<file path="config.mk">
export PLATFORM = ihp-sg13g2
export DESIGN_NAME = rem_diff_seq
export DESIGN_NICKNAME = d
export VERILOG_FILES = /design/src/rtl/rem_diff_pkg.sv /design/src/rtl/rem_store.sv /design/src/rtl/rem_diff_seq.sv
export SDC_FILE = /design/constraint.sdc
export NUM_CORES = 1
export LEC_CHECK = 0
export BUFFER_PORTS_ARGS = -buffer_cell sg13g2_buf_2
export CORE_UTILIZATION = 23
export CTS_BUF_LIST = sg13g2_buf_4 sg13g2_buf_8 sg13g2_buf_16
export CTS_CLUSTER_DIAMETER = 120
export DETAILED_ROUTE_END_ITERATION = 10
export GPL_ROUTABILITY_DRIVEN = 0
export PLACE_DENSITY = 0.46
export SLEW_MARGIN = 20
export SYNTH_ARGS = -nofsm -noshare
export SYNTH_HDL_FRONTEND = slang
export SYNTH_SLANG_ARGS = --single-unit
</file>
<file path="constraint.sdc">
create_clock -name clk -period 3.1 [get_ports clk]
set_clock_uncertainty 0.2 [all_clocks]
set_input_delay 0.155 -clock clk [delete_from_list [all_inputs] [get_ports clk]]
set_output_delay 0.155 -clock clk [all_outputs]
set_load 0.02 [all_outputs]
</file>
<file path="src/rtl/rem_diff_pkg.sv">
// Shared types and constants for the sequential remainder-of-difference block.
package rem_diff_pkg;

    localparam int WIDTH_DEF = 16;

    // Wide enough to count 0..WIDTH_DEF divider iterations.
    localparam int CNT_W = $clog2(WIDTH_DEF + 1);

    typedef enum logic [1:0] {
        IDLE = 2'd0,
        LOAD = 2'd1,
        DIV  = 2'd2,
        DONE = 2'd3
    } state_e;

endpackage

</file>
<file path="src/rtl/rem_store.sv">
// Small result register file with synchronous write, combinational read
// and synchronous clear to zero.
module rem_store
    import rem_diff_pkg::*;
#(
    parameter int WIDTH   = WIDTH_DEF,
    parameter int DEPTH_W = 3
) (
    input  logic               clk,
    input  logic               rst,
    input  logic               we,
    input  logic [DEPTH_W-1:0] waddr,
    input  logic [WIDTH-1:0]   wdata,
    input  logic [DEPTH_W-1:0] raddr,
    output logic [WIDTH-1:0]   rdata
);

    localparam int DEPTH = 1 << DEPTH_W;

    logic [WIDTH-1:0] mem_q [DEPTH];

    always_ff @(posedge clk) begin
        if (rst) begin
            for (int i = 0; i < DEPTH; i++) begin
                mem_q[i] <= '0;
            end
        end else if (we) begin
            mem_q[waddr] <= wdata;
        end
    end

    // A same-cycle write to raddr becomes visible only after the edge.
    assign rdata = mem_q[raddr];

endmodule

</file>
<file path="src/rtl/rem_diff_seq.sv">
// Computes X mod (X-Y) and X div (X-Y) with a restoring shift-subtract divider
// and records each remainder into a small result store.
module rem_diff_seq
    import rem_diff_pkg::*;
#(
    parameter int WIDTH   = WIDTH_DEF,
    parameter int DEPTH_W = 3
) (
    input  logic               clk,
    input  logic               rst,
    input  logic               start,
    input  logic [WIDTH-1:0]   x,
    input  logic [WIDTH-1:0]   y,
    input  logic [DEPTH_W-1:0] wr_addr,
    output logic               busy,
    output logic               done,
    output logic [WIDTH-1:0]   rem_out,
    output logic [WIDTH-1:0]   quot_out,
    output logic               dz,
    input  logic [DEPTH_W-1:0] rd_addr,
    output logic [WIDTH-1:0]   rd_data
);

    state_e             state_q, state_d;
    logic [WIDTH-1:0]   x_q, x_d;
    logic [WIDTH-1:0]   y_q, y_d;
    logic [DEPTH_W-1:0] waddr_q, waddr_d;
    logic [WIDTH-1:0]   d_q, d_d;
    logic [WIDTH:0]     p_q, p_d;
    logic [WIDTH-1:0]   q_q, q_d;
    logic [CNT_W-1:0]   cnt_q, cnt_d;
    logic [WIDTH-1:0]   rem_q, rem_d;
    logic [WIDTH-1:0]   quot_q, quot_d;
    logic               dz_q, dz_d;
    logic               busy_q, busy_d;
    logic               done_q, done_d;

    logic [WIDTH-1:0]   diff;
    logic [WIDTH:0]     trial;
    logic [WIDTH:0]     iter_p;
    logic [WIDTH-1:0]   iter_q;
    logic               store_we;

    assign diff  = x_q - y_q;
    assign trial = {p_q[WIDTH-1:0], q_q[WIDTH-1]};

    always_comb begin
        iter_p = trial;
        iter_q = {q_q[WIDTH-2:0], 1'b0};
        if (trial >= {1'b0, d_q}) begin
            iter_p = trial - {1'b0, d_q};
            iter_q = {q_q[WIDTH-2:0], 1'b1};
        end
    end

    always_comb begin
        state_d  = state_q;
        x_d      = x_q;
        y_d      = y_q;
        waddr_d  = waddr_q;
        d_d      = d_q;
        p_d      = p_q;
        q_d      = q_q;
        cnt_d    = cnt_q;
        rem_d    = rem_q;
        quot_d   = quot_q;
        dz_d     = dz_q;
        store_we = 1'b0;

        case (state_q)
            IDLE: begin
                if (start) begin
                    x_d     = x;
                    y_d     = y;
                    waddr_d = wr_addr;
                    state_d = LOAD;
                end
            end
            LOAD: begin
                d_d   = diff;
                p_d   = '0;
                q_d   = x_q;
                cnt_d = '0;
                if (diff == '0) begin
                    rem_d   = x_q;
                    quot_d  = '0;
                    dz_d    = 1'b1;
                    state_d = DONE;
                end else begin
                    state_d = DIV;
                end
            end
            DIV: begin
                p_d   = iter_p;
                q_d   = iter_q;
                cnt_d = cnt_q + 1'b1;
                // Results are loaded on the final iteration so they are valid throughout DONE.
                if (cnt_q == CNT_W'(WIDTH - 1)) begin
                    rem_d   = iter_p[WIDTH-1:0];
                    quot_d  = iter_q;
                    dz_d    = 1'b0;
                    state_d = DONE;
                end
            end
            DONE: begin
                store_we = 1'b1;
                state_d  = IDLE;
            end
            default: state_d = IDLE;
        endcase

        busy_d = (state_d != IDLE);
        done_d = (state_d == DONE);
    end

    always_ff @(posedge clk) begin
        if (rst) begin
            state_q <= IDLE;
            x_q     <= '0;
            y_q     <= '0;
            waddr_q <= '0;
            d_q     <= '0;
            p_q     <= '0;
            q_q     <= '0;
            cnt_q   <= '0;
            rem_q   <= '0;
            quot_q  <= '0;
            dz_q    <= 1'b0;
            busy_q  <= 1'b0;
            done_q  <= 1'b0;
        end else begin
            state_q <= state_d;
            x_q     <= x_d;
            y_q     <= y_d;
            waddr_q <= waddr_d;
            d_q     <= d_d;
            p_q     <= p_d;
            q_q     <= q_d;
            cnt_q   <= cnt_d;
            rem_q   <= rem_d;
            quot_q  <= quot_d;
            dz_q    <= dz_d;
            busy_q  <= busy_d;
            done_q  <= done_d;
        end
    end

    rem_store #(
        .WIDTH  (WIDTH),
        .DEPTH_W(DEPTH_W)
    ) u_store (
        .clk  (clk),
        .rst  (rst),
        .we   (store_we),
        .waddr(waddr_q),
        .wdata(rem_q),
        .raddr(rd_addr),
        .rdata(rd_data)
    );

    assign busy     = busy_q;
    assign done     = done_q;
    assign rem_out  = rem_q;
    assign quot_out = quot_q;
    assign dz       = dz_q;

endmodule

</file>
==> run summary, run 1 <==
The flow ran to the end, and the final reports show no timing, DRC or antenna violations. Path type of the worst setup path: flop to flop. Reported leakage power: 5150 nW. In this run, placement finished with an instance count of 1977.

The signal on the critical path passes through inv_1, a221oi_1, o21ai_1, a21o_2, a221oi_1, a221oi_1, a21o_1, nor4_1, and4_1, buf_2, buf_1, o21ai_1, a21oi_1. Start point of the worst hold path: u_store.mem_q[7][13]$_SDFFCE_PN0P_. The core area came out at 111000 um2. The total of flip-flops plus latches after synthesis was 253.

The final critical delay including setup and external delays was 2.86 ns. Fraction of final layout cells with drive strength greater than 1: 0.0715. The worst setup path is captured at a flop. The number of gates resized after CTS was 0. The total vias in the final route is 11900.

The port buffer count is 91. The tools report the Metal3 routing resource usage after global routing as 0.0953. Across all setup checks in the final design, the least slack found is 0.239 ns. The logs give 12400 for the number of global-route vias before repair and 59400 um for the total wirelength of the detailed-routed design. The logic depth of the worst register-to-register path was 13; the wire length on Metal4 was 782 um. The clock root buffer master was sg13g2_buf_16.

The transition time at the pin with the least slew margin is 0.919 ns. On the critical path, the stage with the largest delay is an instance of sg13g2_a221oi_1. Worst slew slack as a fraction of its limit: 0.634.

Among the stages of the critical path, the cell type that occurs most often is sg13g2_a221oi_1. The worst register-to-register path ends at quot_out[13]$_SDFFE_PP0P_. The tools report the site row count as 88. After detailed routing, the Metal3 layer carries 27400 um of wire. Most used routing layer: Metal2. From left edge to right edge, the die measures 370 um. After detailed routing, the wire length on Metal2 is 31200 um. Highest fanout seen on the critical path: 8. The run gives 0 as the number of antenna violations at the first check in global routing.

The number of hold violations in the final report was 0; the required time of the worst setup path was 3.03 ns. The beginning of the worst register-to-register path was x_q[2]$_SDFFE_PP0P_. After detailed routing, the number of remaining DRC violations is 0. The number of vias per cell came out at 5.81. The relative area change from synthesis to final layout is 19.4%. The type of the most critical hold path was flop to flop. In this run the register-to-register setup slack is 0.24 ns. The post-synthesis sequential area ratio was 0.481; the synthesized instance count was 1628.

The post-route clock period utilization is 0.923. The peak ir drop on the vdd network is 4040 uV. Entering global routing, the biggest net connects 9 pins. The kind of start point of the critical path is a flop. For the initial core utilization, the log shows 0.232. Main combinational cell family by area after synthesis: simple AND/OR/NAND/NOR gates. The register clock-pin slew on the reported worst setup and hold paths was 0.02 ns.

TritonCTS built the clock tree. Once the clock tree was built, the setup fixing pass inserted 0 buffers. After the last flow step, the layout net total stands at 2098. At the placement stage, the worst setup path has a slack of 0.307 ns. Setup repair after global routing left no endpoint under its margin.

The run gives 137000 um2 as the area of the die. For the number of nets still failing antenna checks after routing, the log shows 0. The fraction of synthesized area in multiplexers came out at 0.0678.

The tools report the Metal2 routing resource usage after global routing as 0.132. The biggest cell delay along the critical path came out at 0.33 ns. In this run the number of H-tree levels came out at 3. The total of warnings raised by yosys is 1, and the global-route wire length before repair is 88900 um. The logs give 0 ns for the total negative setup slack and 0 for the number of antenna diodes. The average instance in the mapped netlist occupies 15.8 um2. The overall overflow remaining after global route is 0, and the critical path arrival is 2.79 ns. Number of buffers and inverters on the critical path: 3.

The flow inserted 0 tap cells. During I/O placement, the number of pins put on the boundary was 92. The logs give 0 for the number of slew-limit violations in the final report and 46800 um for the placed wire-length estimate after detailed placement. The tools report the total global routing track utilization as 0.0561.

The run gives 25700 um2 as the cell area after synthesis. Family of cells with the greatest summed delay on the critical path: compound AO/OA/AOI/OAI gates. The clock net in this run drives a total of 253 sinks.

The clock reaches the later pin of the worst-skew pair after 0.27 ns. Setup violations remaining at the end of the flow were counted as 0. For this run, the detailed router's first-pass iteration total came to 4. Capture endpoint of the worst hold path: u_store.mem_q[7][13]$_SDFFCE_PN0P_. The core occupancy in the finished layout came out at 0.277.

The max-fanout violation count was 0; the die outline height was 370 um. The first-iteration detailed-routing DRC count is 524. TritonCTS created 41 clock buffers. The synthesized netlist contains 38 unique library cells. The per-cell routed wire length is 28.9 um, and the worst hold path depth is 2. The power density over cell area works out to 274 nW/um2. The number of non-filler instances in the completed layout was 2056; the simple-gate share of the synthesized area was 0.225. Max-capacitance violation count: 0. For this run, the top clock speed supported by timing is 349 MHz.

The xor and xnor fraction of the mapped netlist area was 0.0248. Final hold analysis gives a worst-case slack of 0.0904 ns. The Metal4 track utilization from global routing is 0. For the maximum clock insertion buffer count, the log shows 3. The fraction of the mapped netlist area in compound gates came out at 0.142.
-- cell families after synthesis --
kind of cell    Yosys count
simple gates            710
compound gates          372
flops                   253
buf+inv                 187
mux                      61
xor+xnor                 44
other cells               1
-- synth_stat cells --
master             n  share of area
sg13g2_nand2_1   383           0.11
sg13g2_nand2_2     1        0.00042
sg13g2_xnor2_1    25          0.014
sg13g2_nor2b_2     1        0.00049
sg13g2_inv_1      25         0.0053
sg13g2_o21ai_1   207          0.073
sg13g2_or3_1       6         0.0030
sg13g2_a21o_2      1        0.00056
sg13g2_nand2b_1   34          0.012
sg13g2_mux4_1     32          0.047
sg13g2_buf_8      10         0.0092
sg13g2_and4_1      3         0.0017
sg13g2_nor2b_1    39          0.014
sg13g2_nor3_1     30          0.011
sg13g2_nor2_2      1        0.00042
sg13g2_a21oi_1    95          0.033
sg13g2_or2_1      10         0.0035
sg13g2_buf_4       5         0.0028
sg13g2_nand3b_1    3         0.0015
sg13g2_nand2b_2    1        0.00056
sg13g2_nor4_1     13         0.0055
sg13g2_xor2_1     19          0.011
sg13g2_and2_1     34          0.012
sg13g2_nand3_1    43          0.015
sg13g2_dfrbpq_1  253           0.48
sg13g2_nor4_2      3         0.0025
sg13g2_a21oi_2     3         0.0017
sg13g2_nand4_1    12         0.0051
sg13g2_buf_2       4         0.0014
sg13g2_buf_1     143          0.040
sg13g2_tiehi       1        0.00028
sg13g2_or4_1       3         0.0017
sg13g2_a21o_1     12         0.0059
sg13g2_and3_1      7         0.0035
sg13g2_a22oi_1    20         0.0084
sg13g2_nor2_1     83          0.023
sg13g2_mux2_1     29          0.020
sg13g2_a221oi_1   34          0.019
-- stage by stage --
stage | power (mW) | cell area, um2
3_3_place_gp | 5.41 | 28200
3_5_place_dp | 5.42 | 28200
5_1_grt | 8.68 | 30700
2_1_floorplan | 5.21 | 27600
6_report | 8.41 | 30700
4_1_cts | 8.46 | 30700
-- power breakdown --
part	switching, mW	internal (mW)	total (mW)
logic	0.497	0.354	0.851
clock network	1.04	1.95	2.99
registers	0.0563	4.50	4.56
total	1.59	6.81	8.41
-- how the worst max path moves through the flow --
stage                                    from                        end  slack, ns  cells past startpoint
after floorplan           x_q[2]$_SDFFE_PP0P_   quot_out[0]$_SDFFE_PP0P_       0.80                     17
after global placement    x_q[2]$_SDFFE_PP0P_    rem_out[9]$_SDFFE_PP0P_       0.35                     13
after detailed placement  x_q[2]$_SDFFE_PP0P_   quot_out[6]$_SDFFE_PP0P_       0.31                     13
after CTS                 x_q[2]$_SDFFE_PP0P_   quot_out[6]$_SDFFE_PP0P_       0.29                     13
after global routing      x_q[2]$_SDFFE_PP0P_  quot_out[13]$_SDFFE_PP0P_       0.05                     13
final                     x_q[2]$_SDFFE_PP0P_  quot_out[13]$_SDFFE_PP0P_       0.24                     13
-- routing by layer --
| metal | share of wire | vias up |
|---|---|---|
| Metal3 | 0.46 | 135 |
| Metal2 | 0.53 | 5421 |
| Metal5 | 0 | - |
| Metal4 | 0.013 | 0 |
| Metal1 | - | 6386 |
-- flip-flops by register name, summed over array words and instances, names as in the netlist --
name           flops
busy               1
cnt_q              5
d_q               16
done               1
dz                 1
p_q               16
q_q               16
quot_out          16
rem_out           16
state_q            2
u_store.mem_q    128
waddr_q            3
x_q               16
y_q               16
-- layout make-up --
class                   count  area, um2
fillers                  7540      80400
flip-flops and latches    253      12400
multi-input cells        1187      11800
repair buffers            296       2650
clock buffers              42       1880
inverters                  25        136
tie cells                 253       1840
-- what timing repair did --
item | in CTS | in global routing
endpoints found under the hold margin | 39 | 0
hold buffers | 37 | 0
endpoints found under the setup margin | 0 | 0
-- layout by cell type (no fill, tap or decap), types with 3 or more instances in the layout --
cell                  instances
sg13g2_a21oi_2                3
sg13g2_a221oi_1              34
sg13g2_nor2b_1               39
sg13g2_buf_1                165
sg13g2_a21o_1                12
sg13g2_mux4_1                32
sg13g2_a21oi_1               95
sg13g2_nor4_1                13
sg13g2_nand3b_1               3
sg13g2_nand2_1              383
sg13g2_buf_2                 94
sg13g2_nand4_1               12
sg13g2_or4_1                  3
sg13g2_nand2b_1              34
sg13g2_nor4_2                 3
sg13g2_nor2_1                83
sg13g2_and2_1                34
sg13g2_dfrbpq_1             253
sg13g2_and4_1                 3
sg13g2_or2_1                 10
sg13g2_buf_16                41
sg13g2_nand3_1               43
sg13g2_dlygate4sd3_1         37
sg13g2_xor2_1                19
sg13g2_nor3_1                30
sg13g2_xnor2_1               25
sg13g2_tiehi                253
sg13g2_or3_1                  6
sg13g2_a22oi_1               20
sg13g2_inv_1                 25
sg13g2_mux2_1                29
sg13g2_o21ai_1              207
sg13g2_and3_1                 7
-- tightest hold or removal path: cells and delay by family (launching register included) --
family          cells  cell delay [ns]
compound gates      1             0.05
flops               1             0.17
simple gates        1             0.04
(Power assumes the default switching activity.)
==> run 2: changes to the inputs <==
Settings changed: BUFFER_PORTS_ARGS -buffer_cell sg13g2_buf_2 to -buffer_cell sg13g2_buf_4.
==> run 2 against run 1 <==
  * Worst setup slack lost 0.032 ns
  * Sequential share of layout area is 0.72 points lower
  * Clock power decreased by 1%
  * Fmax shrank 1.1%
  * Design area is 1.8% higher
  * Critical path depth is the same
  * First-iteration DRC count rose by 0.38%
  * Global-route usage is 0.054 points higher
  * Count of clock-buffer cells in the layout down 1
  * Via count about the same
  * Combinational power up 2%
  * Utilization is 0.50 points higher
  * Largest cell class unchanged
  * Highest routed layer unchanged
==> run summary, run 2 (synthesis results as in run 1) <==
The per-cell routed wire length works out to 29.0 um (+0.53%). The startpoint identified for the worst register-to-register timing path is x_q[2]$_SDFFE_PP0P_. The library cell used most frequently in the layout, excluding fill and tap cells, is sg13g2_nand2_1. The tools report the start point of the worst hold path as u_store.mem_q[5][11]$_SDFFCE_PN0P_.

Setup repair after global routing left no endpoint under its margin. The total vias in the final route was 11900 (+0.042%). Relative to the synthesized area, the layout overhead comes to 21.5%. The net total in the final layout was 2103 (+0.24%); the port buffer count was 91 (unchanged). The critical path goes through inv_1, a221oi_1, o21ai_1, a21o_2, a221oi_1, a221oi_1, a21o_1, nor4_1, and4_1, buf_8, buf_2, o21ai_1, a21oi_1. The number of buffers and inverters on the critical path works out to 3 (unchanged). The detailed-routing wirelength on Metal2 is 31000 um (-0.75%), and the critical path arrival is 2.83 ns (+0.04 ns). The logs give 0 (unchanged) for the max-fanout violation count and 0 (unchanged) for the number of resized instances in the post-cts repair step. The worst hold path belongs to the class flop to flop. The global-route wire length before repair came out at 89300 um (+0.45%).

The site row count was 88 (unchanged); the total global routing track utilization was 0.0567 (+0.000542). Total power: 8.38 mW (-0.31%). The tools report the core area as 111000 um2 (unchanged). Transition time at the pin with the least slew margin: 0.875 ns (-0.0438 ns).

The horizontal die dimension came out at 370 um (unchanged). Count of pins on the block boundary: 92 (unchanged). The tools report the clock root buffer master as sg13g2_buf_16. In this run the top signal layer used is Metal4. The register clock-pin slew on the reported worst setup and hold paths came out at 0.02 ns (about the same). Dominant cell type by count on the critical path: sg13g2_a221oi_1. The required time of the worst setup path came out at 3.04 ns (about the same). The fraction of final layout cells with drive strength greater than 1 works out to 0.0732 (+0.00173). Total DRC errors in the routed layout: 0 (unchanged). The number of antenna violations at the first check in global routing came out at 0 (unchanged). The sum of Metal3 wire segment lengths after detailed routing was 27700 um (+1.3%); the highest fanout seen on the critical path was 8 (unchanged). In the layout the commonest cells are sg13g2_nand2_1, sg13g2_dfrbpq_1, sg13g2_tiehi. The number of antenna diodes was 0 (unchanged); the multi-input gate area in the final layout was 11800 um2 (unchanged).

For the maximum clock insertion buffer count, the log shows 3 (unchanged). The register bank with the most flops is u_store.mem_q. The layout filler cell count was 7555 (+0.20%); the final critical delay including setup and external delays was 2.89 ns (+0.0324 ns).

Number of vias per cell: 5.79 (-0.25%). The tools report the number of well taps as 0 (unchanged). The minimum hold slack is 0.0911 ns (+0.000757 ns).

For the overall overflow remaining after global route, the log shows 0 (unchanged). The maximum operating frequency was 346 MHz (-1.1%). The critical path is of the flop to flop type. The logic depth of the worst register-to-register path was 13 (unchanged). The kind of start point of the critical path was a flop.

The post-route clock period utilization is 0.933 (+0.0105). The worst slew slack as a fraction of its limit is 0.651 (+0.0175). TritonCTS built the clock tree. The tools report the number of global-route vias before repair as 12600 (+1.6%). The wire length on Metal4 was 1150 um (+48%); the largest net degree at the start of global routing was 9 (unchanged). The power density over cell area works out to 268 nW/um2 (-2.1%). The worst hold path depth is 2 (unchanged), and the latest clock arrival within the worst-skew pair is 0.27 ns (about the same). The tools report the capturing point of the worst reg2reg path as rem_out[1]$_SDFFE_PP0P_. The run gives 41 (unchanged) as the total CTS buffers.

Max-capacitance violation count: 0 (unchanged). Capture endpoint of the worst hold path: u_store.mem_q[5][11]$_SDFFCE_PN0P_. The clock sink total was 253 (unchanged); the number of nets still failing antenna checks after routing was 0 (unchanged). The reported leakage power was 5110 nW (-0.66%). The number of setup violations in the final report came out at 0 (unchanged).

The CTS H-tree depth is 3 (unchanged). The worst setup path is captured at a flop. The number of slew-limit violations in the final report was 0 (unchanged). Among cell families on the critical path, the largest total delay comes from compound AO/OA/AOI/OAI gates. The area of the die is 137000 um2 (unchanged), and the biggest cell delay along the critical path is 0.35 ns (+0.02 ns).

The number of search-and-repair iterations in the first detailed-routing pass is 5 (+1). The run gives 12400 um2 (unchanged) as the register cell area after layout. Initial core utilization: 0.232 (unchanged). The die outline height came out at 370 um (unchanged).

Slack of the worst reg-to-reg path: 0.21 ns (-0.03 ns). Cell with the biggest individual delay on the critical path: sg13g2_and4_1. First-iteration detailed-routing DRC count: 526 (+0.38%).

The logs give 0 (unchanged) for the number of hold violations in the final report and 0 ns (unchanged) for the total negative setup slack. The peak ir drop on the vdd network was 15800 uV (+290%); the total wirelength of the detailed-routed design was 59900 um (+0.83%). The run finished with clean final reports. The flip-flop count of the largest register, all copies and words added is 128 (unchanged), and the placed wire-length estimate after detailed placement is 47200 um (+0.75%).
[run 2: changes by cell type in the layout (fill, tap and decap cells not counted)]
cell / before / now
sg13g2_buf_1: 165 / 164
sg13g2_dlygate4sd3_1: 37 / 39
sg13g2_buf_4: 0 / 91
sg13g2_inv_1: 25 / 26
sg13g2_buf_2: 94 / 6
sg13g2_inv_2: 0 / 1
[run 2: per-stage QoR]
stage / cells / cell area [um2] / utilization / setup WS (ns)
after global placement: 1978 / 28800 / 0.259 / 0.267
final: 2062 / 31300 / 0.282 / 0.206
after global routing: 2062 / 31300 / 0.282 / 0.0286
after floorplan: 1880 / 27600 / - / 0.803
after CTS: 2060 / 31300 / 0.281 / 0.201
after detailed placement: 1978 / 28800 / 0.259 / 0.221
[run 2: area by class of cell]
class                           count  share of cell area
Sequential cell                   253               0.396
Multi-Input combinational cell   1187               0.378
Timing Repair Buffer              301               0.103
Clock buffer                       41              0.0594
Tie cell                          253              0.0587
Inverter                           25             0.00435
Clock inverter                      2            0.000406
[run 2: routing by layer]
layer | global-route usage | up-vias
Metal5 | 0 | -
Metal4 | 0.000801 | 0
Metal3 | 0.0973 | 177
Metal2 | 0.131 | 5374
Metal1 | - | 6396
[run 2: worst max-delay path by stage]
stage / start / endpoint / slack [ns] / cells past startpoint
floorplan: x_q[2]$_SDFFE_PP0P_ / quot_out[0]$_SDFFE_PP0P_ / 0.80 / 17
global placement: x_q[2]$_SDFFE_PP0P_ / rem_out[0]$_SDFFE_PP0P_ / 0.27 / 14
detailed placement: x_q[2]$_SDFFE_PP0P_ / rem_out[1]$_SDFFE_PP0P_ / 0.22 / 13
CTS: x_q[2]$_SDFFE_PP0P_ / rem_out[1]$_SDFFE_PP0P_ / 0.20 / 13
global route: x_q[2]$_SDFFE_PP0P_ / rem_out[5]$_SDFFE_PP0P_ / 0.03 / 14
finish: x_q[2]$_SDFFE_PP0P_ / rem_out[1]$_SDFFE_PP0P_ / 0.21 / 13
[run 2: report_power, final]
part	switching [mW]	internal (mW)
registers	0.0551	4.50
clock network	1.02	1.93
logic	0.500	0.369
[run 2: worst register-to-register path: cells and delay by family, from the launching register on]
kind                   cells  stage delay [ns]
AO/OA/AOI/OAI              8             1.46
buffers and inverters      3             0.33
flip-flops                 1             0.27
AND/OR/NAND/NOR            2             0.51
[run 2: what timing repair did]
item,CTS,global route
setup buffers,0,2
endpoints found under the hold margin,41,0
hold buffers,39,0
setup endpoints to repair,0,14
==> run 3: changes to the inputs <==
Settings changed: ABC_AREA set to 1, PLACE_DENSITY 0.46 to 0.47, RECOVER_POWER set to 25.
Clock period 3.1 ns to 2.7 ns, I/O delays scaled along.
==> run 3 against run 2 <==
  * Hold slack got worse by 0.043 ns
  * Synthesized cell count decreased by 2.2%
  * Clock power increased by 16%
  * Register-to-register slack about the same
  * Worst setup slack got worse by 0.011 ns
  * Sequential power increased by 15%
  * Fmax increased by 16%
  * Critical endpoint is now rem_out[11]$_SDFFE_PP0P_
  * Highest routed layer is now Metal5
==> run summary, run 3 <==
The run finished with clean final reports. The total of flip-flops plus latches after synthesis works out to 253 (unchanged). The reported leakage power is 4650 nW (-9.0%).

By area, the combinational part of the netlist is dominated by simple AND/OR/NAND/NOR gates. The type of the most critical hold path was input pin to flop. The count of pins on the block boundary was 92 (unchanged); the final critical delay including setup and external delays was 2.51 ns (-0.389 ns).

The critical path arrival was 2.45 ns (-0.38 ns). The dominant cell type by count on the critical path is sg13g2_nand2_2. TritonCTS built the clock tree. The critical path in this run is classified as flop to flop. For the total CTS buffers, the log shows 41 (unchanged).

The maximum operating frequency is 399 MHz (+16%), and the combinational power share is 0.108 (+0.004). For the max-capacitance violation count, the log shows 0 (unchanged). The horizontal die dimension is 357 um (-3.3%), and the fraction of synthesized area in multiplexers is 0.0122 (-0.0556). On the critical path, the stage with the largest delay is an instance of sg13g2_dfrbpq_1.

The logs give 0.0573 (+0.000610) for the total global routing track utilization and 29600 um2 (-5.3%) for the summed area of non-filler cells in the final layout. The cell area after synthesis was 23900 um2 (-7.2%). The register clock-pin slew on the reported worst setup and hold paths is 0.02 ns (about the same), and the simple-gate share of the synthesized area is 0.192 (-0.0322).

The number of buffers and inverters on the critical path was 1 (-2); the number of antenna diodes was 0 (unchanged). The initial core utilization is 0.234 (+0.00226). The placed instance area was 27300 um2 (-5.0%).

The tools report the overall overflow remaining after global route as 0 (unchanged). The core area was 102000 um2 (-8.1%). Flip-flop count of the largest register, all copies and words added: 128 (unchanged).

For the total DRC errors in the routed layout, the log shows 0 (unchanged). Counting flops per register, the top entry is u_store.mem_q. The clock root buffer master is sg13g2_buf_16. The port buffer count is 91 (unchanged), and the number of global-route vias before repair is 11900 (-5.2%). Among all flip-flop cells after synthesis, the most frequent one is sg13g2_dfrbpq_1. The per-cell routed wire length came out at 27.0 um (-7.1%).

The layout filler cell count was 6963 (-7.8%). The count of cell types in the netlist was 34 (-11%). By count the netlist is led by sg13g2_o21ai_1, sg13g2_nand2_1, sg13g2_dfrbpq_1. The biggest cell delay along the critical path is 0.22 ns (-0.13 ns). Leaving out fill and tap cells, the most frequent cells in the layout are sg13g2_o21ai_1, sg13g2_nand2_1, sg13g2_dfrbpq_1, sg13g2_tiehi, sg13g2_buf_1. The placed wire-length estimate after detailed placement is 44000 um (-6.7%), and the net total in the final layout is 2116 (+0.62%). The die outline height is 357 um (-3.3%), and the largest net degree at the start of global routing is 9 (unchanged).

For the number of antenna violations at the first check in global routing, the log shows 0 (unchanged). The worst setup path is captured at a flop. The run gives 494 (-6.1%) as the first-iteration detailed-routing DRC count. The transition time at the pin with the least slew margin came out at 0.670 ns (-0.205 ns).

The logs give 2.65 ns (-0.39 ns) for the required time of the worst setup path and 0 (unchanged) for the number of nets still failing antenna checks after routing. The synthesized instance count is 1592 (-2.2%), and the number of vias per cell is 5.45 (-6.0%). The xor and xnor fraction of the mapped netlist area was 0.0231 (-0.00172). The run gives 1.88 mW (+19%) as the switching power. The area growth from synthesis to layout is 24.0%.

The tools report the clock power share as 0.352 (about the same). The number of search-and-repair iterations in the first detailed-routing pass came out at 5 (unchanged). The post-route clock period utilization works out to 0.928 (-0.00571). The maximum clock insertion buffer count was 3 (unchanged); the number of hold violations in the final report was 0 (unchanged). The max-fanout violation count is 0 (unchanged), and the fraction of the mapped netlist area in compound gates is 0.183 (+0.0411). The area of the die was 128000 um2 (-6.5%). The switching portion of total power is 0.194 (+0.00573), and the average instance area after synthesis is 15.0 um2 (-5.1%). By instance count, the leading cell after synthesis is sg13g2_o21ai_1. The tools report the worst slew slack as a fraction of its limit as 0.733 (+0.0819).

In this design, the largest share of critical-path delay is due to simple AND/OR/NAND/NOR gates. The number of well taps is 0 (unchanged), and the sequential cell fraction of total power is 0.540 (-0.004). The highest fanout seen on the critical path is 6 (-2). The CTS H-tree depth was 3 (unchanged); the latest clock arrival within the worst-skew pair was 0.27 ns (about the same).

The peak ir drop on the vdd network was 12600 uV (-21%); the clock sink total was 253 (unchanged). The tools report the total vias in the final route as 11300 (-5.4%). The signal on the critical path passes through nor2_1, o21ai_1, nand2_2, nand2_2, nand2_2, nand3_1, nand3_1, nand2_2, nand3_1, nand2_2, nand2_1, nand2_2, nand3_1, nand2_2, nand3_1, nand2_1, nand2_2, nand2_2, buf_1, a21oi_1, o21ai_1, nand2_2, nor2_2, nor2_1. The core occupancy in the finished layout came out at 0.290 (+0.00855). The fraction of final layout cells with drive strength greater than 1 came out at 0.0940 (+0.0208). The total wirelength of the detailed-routed design came out at 56000 um (-6.6%). The site row count is 84 (-4.5%), and the power density over cell area is 328 nW/um2 (+22%). The area share of the largest cell type after synthesis is 0.519 (+0.0374). For the global-route wire length before repair, the log shows 84000 um (-5.9%).

The library cell used most frequently in the layout, excluding fill and tap cells, is sg13g2_o21ai_1. The number of slew-limit violations in the final report was 0 (unchanged). The total of warnings raised by yosys was 1 (unchanged). The most area-hungry cell type in the Yosys netlist is sg13g2_dfrbpq_1. By area the synthesized netlist is led by sg13g2_dfrbpq_1, sg13g2_o21ai_1, sg13g2_nand2_1. The post-synthesis sequential area ratio is 0.519 (+0.0374).

The number of setup violations in the final report came out at 0 (unchanged). The tools report the internal power contribution as 7.83 mW (+15%). STA classifies the critical path startpoint as a flop.

Setup repair after global routing could not meet its margin everywhere.
run 3: changes by cell type after synthesis, moves of 27 or more:
cell,previous run,this run
sg13g2_mux4_1,32,0
sg13g2_nor2b_1,39,12
sg13g2_and2_1,34,2
sg13g2_buf_1,143,79
sg13g2_nand2_1,383,278
sg13g2_inv_1,25,148
sg13g2_o21ai_1,207,282
sg13g2_nand2_2,1,47
sg13g2_a21oi_1,95,151
sg13g2_nor2_1,83,140
run 3: cell families (layout without fill, tap and decap cells):
group,count (synthesis),count (layout)
multiplexers,16,16
buffers and inverters,245,475
AO/OA/AOI/OAI,467,467
other,1,253
flip-flops,253,253
XOR/XNOR,38,38
AND/OR/NAND/NOR,572,572
run 3: timing repair:
item / in CTS / in global routing
hold buffers: 38 / 0
gates resized for setup: 0 / 18
hold endpoints to repair: 36 / 0
setup endpoints to repair: 0 / 34
setup buffers: 0 / 5
run 3: per-stage QoR:
stage / hold WS (ns) / setup slack (ns) / TNS (ns) / cells / power [mW]
after detailed placement: 0.0809 / 0.120 / 0 / 1989 / 6.31
after CTS: 0.0113 / 0.103 / 0 / 2069 / 9.78
after floorplan: 0.0679 / 0.519 / 0 / 1844 / 5.99
after global placement: 0.0774 / 0.134 / 0 / 1989 / 6.30
after global routing: 0.0416 / -0.00386 / -0.00386 / 2074 / 10.1
final: 0.0484 / 0.195 / 0 / 2074 / 9.72
run 3: cell type report:
class / count / area, um2 / share of cell area
Clock buffer: 42 / 1880 / 0.0636
Inverter: 154 / 856 / 0.0289
Multi-Input combinational cell: 1093 / 9850 / 0.333
Sequential cell: 253 / 12400 / 0.418
Tie cell: 253 / 1840 / 0.0620
Timing Repair Buffer: 279 / 2800 / 0.0946
run 3: power by group through the flow:
stage                     Combinational (mW)  Clock, mW  Sequential (mW)
final                                   1.05       3.42             5.25
after global routing                    1.18       3.61             5.26
after detailed placement                1.01          0             5.29
after global placement                  1.01          0             5.29
after floorplan                        0.720          0             5.27
after CTS                               1.05       3.47             5.25
run 3: worst register-to-register path: stages (launching register included):
cell	delay, ns
sg13g2_dfrbpq_1	0.22
sg13g2_nor2_1	0.08
sg13g2_o21ai_1	0.15
sg13g2_nand2_2	0.07
sg13g2_nand2_2	0.05
sg13g2_nand2_2	0.05
sg13g2_nand3_1	0.06
sg13g2_nand3_1	0.13
sg13g2_nand2_2	0.07
sg13g2_nand3_1	0.10
sg13g2_nand2_2	0.06
sg13g2_nand2_1	0.06
sg13g2_nand2_2	0.04
sg13g2_nand3_1	0.10
sg13g2_nand2_2	0.06
sg13g2_nand3_1	0.10
sg13g2_nand2_1	0.06
sg13g2_nand2_2	0.05
sg13g2_nand2_2	0.10
sg13g2_buf_1	0.13
sg13g2_a21oi_1	0.07
sg13g2_o21ai_1	0.14
sg13g2_nand2_2	0.12
sg13g2_nor2_2	0.08
sg13g2_nor2_1	0.05
run 3: final timing paths:
check	slack, ns	cells after the start	to	from
setup / recovery	0.19	24	rem_out[11]$_SDFFE_PP0P_	p_q[0]$_SDFFE_PP0P_
hold reg to reg	0.09	2	u_store.mem_q[1][8]$_SDFFCE_PN0P_	u_store.mem_q[1][8]$_SDFFCE_PN0P_
setup reg to reg	0.19	24	rem_out[11]$_SDFFE_PP0P_	p_q[0]$_SDFFE_PP0P_
hold / removal	0.05	3	waddr_q[0]$_SDFFE_PP0P_	wr_addr[0]
run 3: routing by layer:
metal	up-vias	wire (um)	track usage
Metal5	-	25	0
Metal4	3	615	0
Metal3	116	28200	0.106
Metal2	5063	27100	0.124
Metal1	6118	-	-
